File: src/rtl/hwa_pkg.sv
//==============================================================================
// Module   : hwa_pkg
// Purpose  : Shared constants, types and helpers for the HWA output collector.
//            N      - stochastic bit resolution (counts are N+1 bits wide)
//            WIN    - stochastic window length (2^N cycles)
//            NCH    - number of filter channels
//            cnt_t  - unsigned channel count, samp_t - bipolar-decoded sample
//            frame_t- one captured frame: valid mask plus four samples
// Config   : HWA_OUT_SAT_EN - when defined, decode() clamps to the signed
//            N+1-bit range minus the +2^(N-1) code (full count -> 2^(N-1)-1).
// Revision : 1.0 - initial release
//==============================================================================
`default_nettype none

package hwa_pkg;

  localparam int N   = 12;
  localparam int WIN = 1 << N;
  localparam int NCH = 4;

  typedef logic        [N:0] cnt_t;
  typedef logic signed [N:0] samp_t;

  typedef struct packed {
    logic  [NCH-1:0] vmask;
    samp_t [NCH-1:0] samp;
  } frame_t;

  // Bipolar decode: a count of 2^(N-1) (half ones) means zero.
  function automatic samp_t decode(input cnt_t cnt);
    int v;
    v = int'(cnt) - (1 << (N - 1));
`ifdef HWA_OUT_SAT_EN
    if (v > (1 << (N - 1)) - 1) begin
      v = (1 << (N - 1)) - 1;
    end
`endif
    return samp_t'(v);
  endfunction

  // Index of the lowest set bit (0 when the mask is empty).
  function automatic logic [1:0] lowest_set(input logic [NCH-1:0] m);
    logic [1:0] idx;
    idx = '0;
    for (int i = NCH - 1; i >= 0; i--) begin
      if (m[i]) idx = 2'(i);
    end
    return idx;
  endfunction

  // Index of the highest set bit (0 when the mask is empty).
  function automatic logic [1:0] highest_set(input logic [NCH-1:0] m);
    logic [1:0] idx;
    idx = '0;
    for (int i = 0; i < NCH; i++) begin
      if (m[i]) idx = 2'(i);
    end
    return idx;
  endfunction

endpackage

`default_nettype wire

File: src/rtl/hwa_frame_fifo.sv
//==============================================================================
// Module   : hwa_frame_fifo
// Purpose  : Synchronous frame FIFO with registered pointers and full/empty
//            flags. A push and a pop in the same cycle both take effect, so a
//            full FIFO can accept a new entry while its head is released.
// Ports    : clk_i   - clock, rising edge
//            rst_ni  - asynchronous active-low reset (empties the FIFO)
//            push_i  - write data_i this cycle
//            data_i  - entry to write
//            pop_i   - release the head entry this cycle
//            data_o  - head entry (valid while !empty_o)
//            full_o  - DEPTH entries held
//            empty_o - no entries held
// Revision : 1.0 - initial release
//==============================================================================
`default_nettype none

module hwa_frame_fifo #(
  parameter int W     = 8,
  parameter int DEPTH = 4   // power of two, >= 2
) (
  input  logic         clk_i,
  input  logic         rst_ni,
  input  logic         push_i,
  input  logic [W-1:0] data_i,
  input  logic         pop_i,
  output logic [W-1:0] data_o,
  output logic         full_o,
  output logic         empty_o
);

  localparam int AW = $clog2(DEPTH);

  // One extra pointer bit distinguishes full from empty.
  logic [AW:0]  wr_ptr_q, wr_ptr_d;
  logic [AW:0]  rd_ptr_q, rd_ptr_d;
  logic [W-1:0] mem_q [DEPTH];
  logic         do_push, do_pop;

  assign empty_o = (wr_ptr_q == rd_ptr_q);
  assign full_o  = (wr_ptr_q[AW] != rd_ptr_q[AW]) &&
                   (wr_ptr_q[AW-1:0] == rd_ptr_q[AW-1:0]);

  assign do_pop  = pop_i && !empty_o;
  assign do_push = push_i && (!full_o || do_pop);

  always_comb begin
    wr_ptr_d = wr_ptr_q;
    rd_ptr_d = rd_ptr_q;
    if (do_push) wr_ptr_d = wr_ptr_q + (AW + 1)'(1);
    if (do_pop)  rd_ptr_d = rd_ptr_q + (AW + 1)'(1);
  end

  always_ff @(posedge clk_i or negedge rst_ni) begin
    if (!rst_ni) begin
      wr_ptr_q <= '0;
      rd_ptr_q <= '0;
    end else begin
      wr_ptr_q <= wr_ptr_d;
      rd_ptr_q <= rd_ptr_d;
    end
  end

  // Storage needs no reset: nothing is read until a push has written it.
  always_ff @(posedge clk_i) begin
    if (do_push) mem_q[wr_ptr_q[AW-1:0]] <= data_i;
  end

  assign data_o = mem_q[rd_ptr_q[AW-1:0]];

endmodule

`default_nettype wire

File: src/rtl/hwa_out_collector.sv
//==============================================================================
// Module   : hwa_out_collector
// Purpose  : Collects the four stochastic channel counts of the HWA filter
//            array once per window, bipolar-decodes them and streams the
//            valid channels of each frame out over a valid/ready interface.
// Ports    : clock    - single clock, rising edge
//            reset_n  - asynchronous active-low reset
//            start    - one-cycle pulse, (re)starts the window counter
//            hwa_out  - four N+1-bit channel counts, channel c at slice c
//            m_valid / m_ready - output handshake
//            m_chan   - channel index of m_data
//            m_data   - signed decoded sample
//            m_last   - highest valid channel of the frame
//            busy     - window counter running
//            overflow - sticky, a frame was dropped on a full FIFO
// Config   : HWA_OUT_SAT_EN - clamp decoded samples to 2^(N-1)-1.
// Revision : 1.0 - initial release
//==============================================================================
`default_nettype none

module hwa_out_collector
  import hwa_pkg::NCH, hwa_pkg::samp_t, hwa_pkg::frame_t,
         hwa_pkg::decode, hwa_pkg::lowest_set, hwa_pkg::highest_set;
#(
  parameter int N      = hwa_pkg::N,    // frame types follow hwa_pkg::N
  parameter int WIN    = hwa_pkg::WIN,
  parameter int FDEPTH = 4
) (
  input  logic                   clock,
  input  logic                   reset_n,
  input  logic                   start,
  input  logic [NCH*(N+1)-1:0]   hwa_out,
  output logic                   m_valid,
  input  logic                   m_ready,
  output logic [1:0]             m_chan,
  output logic signed [N:0]      m_data,
  output logic                   m_last,
  output logic                   busy,
  output logic                   overflow
);

  localparam int CW = $clog2(WIN);

  // Window counter
  logic [CW-1:0] win_cnt_q, win_cnt_d;
  logic [2:0]    win_done_q, win_done_d;
  logic          busy_q, busy_d;
  logic          overflow_q, overflow_d;
  logic          capture;
  logic [2:0]    done_post;

  // Frame path
  frame_t        frame_new;
  frame_t        frame_head;
  logic          fifo_full, fifo_empty, fifo_push, fifo_pop;

  // Serializer
  logic          m_valid_q, m_valid_d;
  logic [1:0]    m_chan_q, m_chan_d;
  samp_t         m_data_q, m_data_d;
  logic          m_last_q, m_last_d;
  logic          hs;
  logic          load;
  logic [1:0]    next_chan;
  logic [NCH-1:0] upper_mask;

  assign capture   = busy_q && (win_cnt_q == CW'(WIN - 1));
  assign done_post = (win_done_q == 3'd4) ? 3'd4 : win_done_q + 3'd1;

  // Channel c has passed through c+1 stochastic stages only after c+1
  // complete windows, so earlier captures of it are warm-up garbage.
  always_comb begin
    frame_new = '0;
    for (int c = 0; c < NCH; c++) begin
      frame_new.vmask[c] = (done_post >= 3'(c + 1));
      frame_new.samp[c]  = decode(hwa_out[c*(N+1) +: N+1]);
    end
  end

  always_comb begin
    win_cnt_d  = win_cnt_q;
    win_done_d = win_done_q;
    busy_d     = busy_q;
    if (start) begin
      win_cnt_d  = '0;
      win_done_d = '0;
      busy_d     = 1'b1;
    end else if (busy_q) begin
      win_cnt_d = capture ? '0 : win_cnt_q + CW'(1);
      if (capture) win_done_d = done_post;
    end
  end

  // A pop of the head in the capture cycle makes room for the new frame.
  assign hs         = m_valid_q && m_ready;
  assign fifo_pop   = hs && m_last_q;
  assign fifo_push  = capture && (|frame_new.vmask) && (!fifo_full || fifo_pop);
  assign overflow_d = overflow_q ||
                      (capture && (|frame_new.vmask) && fifo_full && !fifo_pop);

  hwa_frame_fifo #(
    .W     ($bits(frame_t)),
    .DEPTH (FDEPTH)
  ) u_fifo (
    .clk_i   (clock),
    .rst_ni  (reset_n),
    .push_i  (fifo_push),
    .data_i  (frame_new),
    .pop_i   (fifo_pop),
    .data_o  (frame_head),
    .full_o  (fifo_full),
    .empty_o (fifo_empty)
  );

  // The head frame stays in the FIFO while it is being serialized; the
  // entry is released on the m_last handshake, and the next head is picked
  // up one cycle later.
  always_comb begin
    m_valid_d  = m_valid_q;
    m_chan_d   = m_chan_q;
    m_data_d   = m_data_q;
    m_last_d   = m_last_q;
    load       = 1'b0;
    next_chan  = '0;
    upper_mask = ~((NCH'(2) << m_chan_q) - NCH'(1));
    if (!m_valid_q) begin
      if (!fifo_empty) begin
        load      = 1'b1;
        next_chan = lowest_set(frame_head.vmask);
      end
    end else if (hs) begin
      if (m_last_q) begin
        m_valid_d = 1'b0;
      end else begin
        load      = 1'b1;
        next_chan = lowest_set(frame_head.vmask & upper_mask);
      end
    end
    if (load) begin
      m_valid_d = 1'b1;
      m_chan_d  = next_chan;
      m_data_d  = frame_head.samp[next_chan];
      m_last_d  = (next_chan == highest_set(frame_head.vmask));
    end
  end

  always_ff @(posedge clock or negedge reset_n) begin
    if (!reset_n) begin
      win_cnt_q  <= '0;
      win_done_q <= '0;
      busy_q     <= 1'b0;
      overflow_q <= 1'b0;
      m_valid_q  <= 1'b0;
      m_chan_q   <= '0;
      m_data_q   <= '0;
      m_last_q   <= 1'b0;
    end else begin
      win_cnt_q  <= win_cnt_d;
      win_done_q <= win_done_d;
      busy_q     <= busy_d;
      overflow_q <= overflow_d;
      m_valid_q  <= m_valid_d;
      m_chan_q   <= m_chan_d;
      m_data_q   <= m_data_d;
      m_last_q   <= m_last_d;
    end
  end

  assign m_valid  = m_valid_q;
  assign m_chan   = m_chan_q;
  assign m_data   = m_data_q;
  assign m_last   = m_last_q;
  assign busy     = busy_q;
  assign overflow = overflow_q;

endmodule

`default_nettype wire

File: config.mk
export PLATFORM = ihp-sg13g2
export DESIGN_NAME = hwa_out_collector
export DESIGN_NICKNAME = d
export VERILOG_FILES = /design/src/rtl/hwa_pkg.sv /design/src/rtl/hwa_frame_fifo.sv /design/src/rtl/hwa_out_collector.sv
export SDC_FILE = /design/constraint.sdc
export NUM_CORES = 1
export LEC_CHECK = 0
export BUFFER_PORTS_ARGS = -buffer_cell sg13g2_buf_2
export CAP_MARGIN = 20
export CORE_MARGIN = 22
export CORE_UTILIZATION = 61
export CTS_BUF_LIST = sg13g2_buf_2
export CTS_CLUSTER_DIAMETER = 120
export CTS_CLUSTER_SIZE = 7
export DETAILED_ROUTE_END_ITERATION = 8
export PLACE_DENSITY = 0.83
export SLEW_MARGIN = 20
export SYNTH_ARGS = -nofsm -noshare
export SYNTH_HDL_FRONTEND = slang
export SYNTH_SLANG_ARGS = --single-unit
File: constraint.sdc
create_clock -name clock -period 1.6 [get_ports clock]
set_input_delay 0.08 -clock clock [delete_from_list [all_inputs] [get_ports clock]]
set_output_delay 0.08 -clock clock [all_outputs]
set_load 0.005 [all_outputs]
==> results of run 1 <==
## cells by family (layout without fill, tap and decap cells)
kind of cell,count (synthesis),after routing,synth area share (%)
other cells,1,224,0.03270
buf+inv,107,355,4.897
mux,245,245,25.06
flops,264,264,58.27
simple gates,155,155,5.665
compound gates,86,86,4.242
xor+xnor,28,28,1.831
## stage by stage
stage / instances / power (mW) / area [µm²] / utilization, %
floorplan: 1109 / 11.87 / 23810 / -
global placement: 1223 / 12.56 / 24750 / 68.72
detailed placement: 1223 / 12.60 / 24750 / 68.72
CTS: 1330 / 14.50 / 26140 / 72.57
global route: 1357 / 14.96 / 26880 / 74.63
finish: 1357 / 14.55 / 26880 / 74.63
## what timing repair did
item | in CTS | in global routing
setup buffers | 2 | 27
pin swaps | 6 | 18
hold buffers | 55 | 0
endpoints found under the hold margin | 221 | 0
endpoints found under the setup margin | 49 | 186
gates resized for setup | 5 | 71
## sequential cells by signal, summed over array words and instances, names as in the netlist, 2 cells and up
register / cells
m_chan: 2
win_done_q: 3
u_fifo.rd_ptr_q: 3
u_fifo.wr_ptr_q: 3
m_data: 13
win_cnt_q: 12
u_fifo.mem_q: 224
## Yosys cell counts
library cell  instances  area, µm²
a21o_1                3      38.10
nor2_1               40      290.3
a21oi_1               4      36.29
mux4_1               56       2134
nand2b_1              7      63.50
buf_1                25      181.4
nand3b_1              1      12.70
nor2b_1               6      54.43
tiehi                 1      7.258
buf_16                1      45.36
xnor2_1              15      217.7
nor4_2                1      21.77
a221oi_1             27      391.9
buf_4                27      391.9
and4_1                1      14.52
inv_1                34      185.1
or3_1                 1      12.70
xor2_1               13      188.7
mux2_1              189       3429
o21ai_1              50      453.6
nor3_1                3      27.22
nand3_1               6      54.43
nor4_1                2      21.77
nand2_1              70      508.0
buf_8                 7      165.1
and3_1                2      25.40
a22oi_1               2      21.70
or2_1                 3      27.22
and2_1                4      36.29
buf_2                13      117.9
dfrbpq_1            264      12930
nand4_1               8      87.09
## final timing paths
path | start | to | slack [ns] | depth (start not counted)
max | u_fifo.rd_ptr_q[0]$_DFFE_PN0P_ | m_data[10]$_DFFE_PN0P_ | -0.06 | 10
min | start | win_cnt_q[2]$_DFFE_PN0P_ | 0.14 | 3
max reg2reg | u_fifo.rd_ptr_q[0]$_DFFE_PN0P_ | m_data[10]$_DFFE_PN0P_ | -0.06 | 10
min reg2reg | u_fifo.mem_q[3][11]$_DFFE_PP_ | u_fifo.mem_q[3][11]$_DFFE_PP_ | 0.29 | 2
max in group asynchronous | reset_n | m_chan[0]$_DFFE_PN0P_ | 0.86 | 4
min in group asynchronous | reset_n | win_cnt_q[3]$_DFFE_PN0P_ | 0.24 | 2
## where the power goes
| group | switching [mW] | internal, mW | total (mW) |
|---|---|---|---|
| clock | 1.40 | 0.613 | 2.01 |
| sequential | 0.154 | 9.16 | 9.32 |
| combinational | 1.17 | 2.05 | 3.22 |
## placed cells by master, fill, tap and decap left out, drive strengths merged
master	count
buf	265
dfrbpq	264
tiehi	224
mux2	189
nand2	70
mux4	56
dlygate4sd3	55
o21ai	50
nor2	40
inv	35
a221oi	27
xnor2	15
xor2	13
nand4	8
nand2b	7
nand3	6
nor2b	6
a21oi	4
and2	4
or2	3
nor3	3
nor4	3
a21o	3
a22oi	2
and3	2
or3	1
nand3b	1
and4	1
## worst min-delay path: cells and delay by family
kind          cells  cell delay (ns)
simple gates      1             0.04
buf+inv           2             0.43
## routing by layer
layer / GRT usage (%) / routed length (µm) / up-vias
Metal1: - / - / 4146
Metal2: 22.97 / 20990 / 3697
Metal3: 14.52 / 17010 / 212
Metal4: 0.08804 / 1246 / 2
Metal5: 0 / 37 / -
## final cells by class
class                   instances  area (µm²)  share of cell area, %
clock buffers                  49       444.5                  1.654
clock inverters                 1       7.258                0.02700
inverters                      34       185.1                 0.6885
multi-input cells             514        8194                  30.48
flip-flops and latches        264       12940                  48.14
tie cells                     224        1626                  6.048
repair buffers                271        3482                  12.95
==> flow_metrics.tcl, run 1 <==
set metrics [dict create \
    status "finished with violations" \
    violations "negative setup slack" \
    cp_top_family "multiplexers" \
    pre_cts_slack_ns -0.06972 \
    cts.path.max_buffers 3 \
    die_w_um 234.8 \
    ctsHtreeMaxLevel 3 \
    period_minus_slack_ns 1.660 \
    firstDrtPassIters 4 \
    syn_to_final_growth_pct 21.10 \
    slew_viol_final 0 \
    setup_violations 8 \
    gp_congestion 0.4961 \
    end_kind "flop" \
    slowest_delay_ns 0.25 \
    drive_above_1_share_pct 15.55 \
    final_hold_viol_count 0 \
    root_buffer "buf_2" \
    worstSetupStartpointType "flop" \
    die_area_um2 55110 \
    fin_skew_ns 0.03937 \
    num_vias 8057 \
    post_drt_wl_per_cell_um 28.95 \
    grt.overflow.total 0 \
    n_antenna_cell 0 \
    vdd_ir_drop_max_mv 13.07 \
    period_share_pct 103.8 \
    synth_seq_cells 264 \
    worst_slack_ns -0.06017 \
    numCtsBuffers 47 \
    avgSynthCellArea_um2 25.05 \
    slew_headroom_pct 81.86 \
    synthDistinctLibCells 32 \
    synth.cell_area_um2 22200 \
    pin_count 75 \
    hold_ws_ns 0.1377 \
    yosysWarnings 1 \
    hpwl_um 28650 \
    grt_pass1_vias 8467 \
    antenna_found_initial 0 \
    core_area_um2 36020 \
    synth_seq_area_share_pct 58.27 \
    worstHoldPathType "primary input to flop" \
    arrival_ns 1.96 \
    start_util_pct 61.63 \
    postSynthCellCount 886 \
    critical-path-slowest-cell "mux4_1" \
    io_buffers 74 \
    rows 50 \
    tns_ns -0.1848 \
    path_cells "buf_8, mux4_1, and4_1, a221oi_1, o21ai_1, buf_2, buf_8, buf_1, mux2_2, a221oi_1" \
    grt_pass1_wl_um 59000 \
    taps 0 \
    grt_max_degree 9 \
    die_h_um 234.8 \
    leakage_nw 764.7 \
    ant_nets 0 \
    worst_pin_slew_ns 0.4548 \
    fmax_mhz 602.3 \
    cts.sinks 264 \
    power_density_nw_per_um2 541.3 \
    clock_latency_ns 0.45 \
    drt-total-wl_um 39280 \
    drtIter0Drc 536 \
    path_class "flop to flop" \
    rsz0062_at_grt "yes" \
    final_nets 1412 \
    fillerInstances 1374 \
    cp_num_buf_inv 4 \
    drt-vias-per-instance 5.937 \
    drc 0 \
    cap_violations 0 \
    cts_tree "built" \
    grt_usage_pct 9.161 \
    clkTransAtPathRegs_ns 0.08 \
    crit_path_max_fanout 8 \
    worstPathRequired_ns 1.90 \
    fanout_violations 0 \
]
(Power assumes the default switching activity.)
==> run 2: changes to the inputs <==
- SKIP_CTS_REPAIR_TIMING: default -> 1
==> run 2 against run 1 <==
Via count decreased by 1.5%; design area decreased by 1.2%; core utilization decreased by 0.86 points; worst hold slack got worse by 0.0057 ns; the run still ends with negative setup slack unresolved; die area unchanged; highest routed layer unchanged; sequential share of layout area increased by 0.57 points; routed wire length decreased by 1.7%; sequential cell count unchanged; maximum frequency decreased by 0.38%; largest cell class unchanged; register-to-register slack about the same.
==> flow_metrics.tcl, run 2 (synthesized netlist as in run 1, its figures left out) <==
set metrics [dict create \
    placed_area_um2 24750 \
    firstDrtPassIters 4 \
    worst_pin_slew_ns 0.4318 \
    grt_usage_pct 8.916 \
    syn_to_final_growth_pct 19.70 \
    largest_reg_flops 224 \
    path_class "flop to flop" \
    fin_skew_ns 0.03732 \
    die_h_um 234.8 \
    hpwl_um 28650 \
    io_buffers 74 \
    drtIter0Drc 368 \
    drc 0 \
    clock_latency_ns 0.45 \
    slew_headroom_pct 82.78 \
    grt.overflow.total 0 \
    die_w_um 234.8 \
    final_common_cell "dfrbpq_1" \
    fanout_violations 0 \
    die_area_um2 55110 \
    rows 50 \
    ctsHtreeMaxLevel 3 \
    period_share_pct 104.2 \
    fmax_mhz 600.1 \
    violations "negative setup slack" \
    worstSetupStartpointType "flop" \
    cap_violations 0 \
    design_area_um2 26570 \
    cts.sinks 264 \
    vdd_ir_drop_max_mv 11.14 \
    postLayoutCoreUtil_pct 73.77 \
    pre_cts_slack_ns -0.06972 \
    antenna_found_initial 0 \
    final_hold_viol_count 0 \
    period_minus_slack_ns 1.666 \
    layout_common_cells "259 x dfrbpq_1, 224 x tiehi, 187 x mux2_1, 151 x buf_2, 70 x nand2_1" \
    drt-vias-per-instance 5.898 \
    grt_max_degree 9 \
    setup_violations 57 \
    pin_count 75 \
    worstPathRequired_ns 1.89 \
    drive_above_1_share_pct 15.39 \
    end_kind "flop" \
    hold_ws_ns 0.1321 \
    worstHoldPathType "primary input to flop" \
    crit_path_max_fanout 8 \
    arrival_ns 1.96 \
    n_antenna_cell 0 \
    gp_congestion 0.4961 \
    ant_nets 0 \
    cts_tree "built" \
    slowest_delay_ns 0.22 \
    rsz0062_at_grt "yes" \
    final_nets 1400 \
    regToRegSetupSlack_ns -0.07 \
    numCtsBuffers 47 \
    critical-path-slowest-cell "dfrbpq_2" \
    worst_slack_ns -0.06649 \
    cp_common_cell "a221oi_1" \
    power_density_nw_per_um2 547.9 \
    grt_pass1_vias 8230 \
    num_vias 7933 \
    status "finished with violations" \
    post_drt_wl_per_cell_um 28.72 \
    drt-total-wl_um 38630 \
    leakage_nw 772.1 \
    grt_pass1_wl_um 57210 \
    path_cells "buf_2, xnor2_1, and3_1, buf_1, nor3_2, a22oi_1, buf_4, a221oi_1, a221oi_1" \
    cts.path.max_buffers 3 \
    root_buffer "buf_2" \
    taps 0 \
    finalPower_mw 14.56 \
    tns_ns -1.242 \
    core_area_um2 36020 \
    slew_viol_final 0 \
    clkTransAtPathRegs_ns 0.08 \
    start_util_pct 61.63 \
    final_cell_count_no_fill 1345 \
    placed_cells 1223 \
]
-- run 2: changes by cell type in the layout (fill, tap and decap cells not counted), moves of 2 or more --
cell and delta:
buf_16 -5, buf_8 -3, buf_1 -7, buf_2 +2
-- run 2: final timing paths --
| path | startpoint | cells after the start | to |
|---|---|---|---|
| worst min register to register | u_fifo.mem_q[0][12]$_DFFE_PP_ | 2 | u_fifo.mem_q[0][12]$_DFFE_PP_ |
| min in group asynchronous | reset_n | 2 | win_cnt_q[3]$_DFFE_PN0P_ |
| worst max-delay path | u_fifo.rd_ptr_q[0]$_DFFE_PN0P_ | 9 | m_data[8]$_DFFE_PN0P_ |
| worst max register to register | u_fifo.rd_ptr_q[0]$_DFFE_PN0P_ | 9 | m_data[8]$_DFFE_PN0P_ |
| worst min-delay path | start | 3 | win_cnt_q[2]$_DFFE_PN0P_ |
| max in group asynchronous | reset_n | 4 | m_chan[0]$_DFFE_PN0P_ |
-- run 2: worst max-delay path: cells and delay by family, from the launching register on --
family	cells	cell delay [ns]
AO/OA/AOI/OAI	3	0.46
XOR/XNOR	1	0.14
buffers and inverters	3	0.45
flip-flops	1	0.22
AND/OR/NAND/NOR	2	0.24
-- run 2: area by class of cell --
cell class	count	area, µm²
multi-input combinational	514	8197
fill	1411	9448
tie	224	1626
timing repair buffer	259	3166
clock buffer	49	444.5
inverter	34	185.1
clock inverter	1	7.258
sequential	264	12940
-- run 2: power by group --
part | internal (mW) | switching [mW] | total (mW)
Clock | 0.613 | 1.40 | 2.02
Combinational | 2.05 | 1.18 | 3.22
Sequential | 9.16 | 0.155 | 9.32
-- run 2: per-layer routing --
metal	GRT usage (%)	up-vias	wire length, µm
Metal4	0.1120	4	1132
Metal1	-	4119	-
Metal2	21.90	3626	20420
Metal5	0	-	50
Metal3	14.47	184	17030
==> run 3: changes to the inputs <==
- CORE_ASPECT_RATIO: default -> 1.1
==> run 3 against run 2 <==
The run still ends with negative setup slack unresolved; sequential share of layout area decreased by 0.14 points; sequential cell count unchanged; die area about the same; clock-buffer cell count unchanged; clock power about the same; non-clock buffer count increased by 6; worst hold slack improved by 0.0057 ns; critical endpoint is now u_fifo.mem_q[0][36]$_DFFE_PP_; first-iteration DRC count increased by 8.2%; power about the same.
==> flow_metrics.tcl, run 3 (synthesized netlist as in run 1, its figures left out) <==
set metrics [dict create \
    die_area_um2 55130 \
    grt_pass1_vias 8265 \
    p_sw_share_pct 18.52 \
    arrival_ns 1.94 \
    die_h_um 244.1 \
    final_nets 1406 \
    setup_violations 5 \
    slew_headroom_pct 87.51 \
    p_switching_mw 2.694 \
    clkTransAtPathRegs_ns 0.08 \
    fin_skew_ns 0.02093 \
    final_hold_viol_count 0 \
    ctsHtreeMaxLevel 3 \
    drt-metal2-wl_um 21290 \
    drc 0 \
    grt.overflow.total 0 \
    hpwl_um 28220 \
    period_share_pct 101.1 \
    worstSetupStartpointType "flop" \
    firstDrtPassIters 5 \
    largest_reg_flops 224 \
    drive_above_1_share_pct 15.32 \
    hold_ws_ns 0.1378 \
    worstHoldPathType "primary input to flop" \
    grt_pass1_wl_um 56950 \
    rows 52 \
    end_kind "flop" \
    cts.path.max_buffers 3 \
    start_util_pct 62.24 \
    rsz0062_at_grt "yes" \
    worst_slack_ns -0.01745 \
    grt_max_degree 9 \
    pin_count 75 \
    tns_ns -0.04695 \
    startpoint "u_fifo.rd_ptr_q[0]$_DFFE_PN0P_" \
    path_class "flop to flop" \
    drt-total-wl_um 38200 \
    leakage_nw 752.8 \
    post_drt_wl_per_cell_um 28.28 \
    drt-vias-per-instance 5.862 \
    core_area_um2 35660 \
    internal_power_mw 11.85 \
    slew_viol_final 0 \
    seqPwrFrac_pct 64.0 \
    cts_tree "built" \
    die_w_um 225.9 \
    wl_metal4_um 719 \
    worst_pin_slew_ns 0.3133 \
    n_antenna_cell 0 \
    crit_path_max_fanout 8 \
    hold_start "start" \
    fanout_violations 0 \
    fillerInstances 1362 \
    wl_metal3_um 16190 \
    antenna_found_initial 0 \
    grt_usage_pct 8.849 \
    share_comb_of_total_power_pct 22.2 \
    gp_congestion 0.5055 \
    fmax_mhz 618.3 \
    status "finished with violations" \
    clock_latency_ns 0.45 \
    vdd_ir_drop_max_mv 18.28 \
    r2r-start "u_fifo.rd_ptr_q[0]$_DFFE_PN0P_" \
    io_buffers 74 \
    num_vias 7920 \
    p_clk_share_pct 13.7 \
    cts.sinks 264 \
    numCtsBuffers 47 \
    cap_violations 0 \
    drtIter0Drc 398 \
    root_buffer "buf_2" \
    violations "negative setup slack" \
    ant_nets 0 \
    final_common_cell "dfrbpq_1" \
    period_minus_slack_ns 1.617 \
    power_density_nw_per_um2 545.7 \
    layout_common_cells "257 x dfrbpq_1, 224 x tiehi, 188 x mux2_1, 148 x buf_2, 69 x buf_1" \
    worstPathRequired_ns 1.92 \
    taps 0 \
    syn_to_final_growth_pct 20.08 \
]
[run 3: cell count changes in the layout (fill, tap and decap cells not counted), sizes merged]
cell  previous run  this run
buf            253       259
[run 3: power by group through the flow]
| stage | Combinational [mW] | Clock [mW] | Sequential [mW] |
|---|---|---|---|
| 2_1_floorplan | 2.43 | 0 | 9.43 |
| 3_3_place_gp | 3.05 | 0 | 9.51 |
| 3_5_place_dp | 3.09 | 0 | 9.51 |
| 4_1_cts | 3.10 | 2.01 | 9.31 |
| 5_1_grt | 3.39 | 2.25 | 9.31 |
| 6_report | 3.23 | 2.00 | 9.32 |
[run 3: through the flow]
stage	total power, mW	util (%)	instance area (µm²)	std cells	setup slack [ns]
final	14.54	74.73	26650	1351	-0.01745
after global routing	14.95	74.73	26650	1351	-0.1165
after CTS	14.42	70.68	25210	1275	-0.1143
after detailed placement	12.61	69.41	24760	1225	-0.06679
after global placement	12.57	69.41	24760	1225	-0.03211
after floorplan	11.87	-	23810	1109	0.07548
[run 3: layer usage]
layer	track usage, %	part of all wire [%]	vias to the layer above
Metal3	13.73	42	118
Metal1	-	-	4135
Metal4	0	1.9	2
Metal5	0	0.013	-
Metal2	22.74	56	3665
[run 3: final cells by class]
type                            count  area [µm²]  share of cell area (%)
Clock inverter                      1       7.258                 0.02723
Clock buffer                       49       444.5                   1.668
Multi-Input combinational cell    514        8196                   30.75
Sequential cell                   264       12950                   48.57
Timing Repair Buffer              265        3248                   12.19
Tie cell                          224        1626                   6.100
Inverter                           34       185.1                  0.6944
[run 3: final timing paths]
kind	endpoint	slack (ns)	cells past startpoint
min in group asynchronous	win_cnt_q[1]$_DFFE_PN0P_	0.23	2
max in group asynchronous	m_data[10]$_DFFE_PN0P_	0.81	4
worst max register to register	u_fifo.mem_q[0][36]$_DFFE_PP_	-0.02	11
worst min register to register	u_fifo.mem_q[1][24]$_DFFE_PP_	0.30	2
worst min-delay path	win_cnt_q[0]$_DFFE_PN0P_	0.14	3
worst max-delay path	u_fifo.mem_q[0][36]$_DFFE_PP_	-0.02	11
[run 3: critical path, cell delays in order (launching register included)]
cell	delay [ns]
dfrbpq_2	0.21
buf_1	0.09
xnor2_1	0.12
nand4_1	0.09
buf_1	0.10
buf_1	0.09
nand2_2	0.07
nor4_2	0.22
buf_2	0.14
buf_8	0.10
buf_8	0.09
mux2_1	0.17
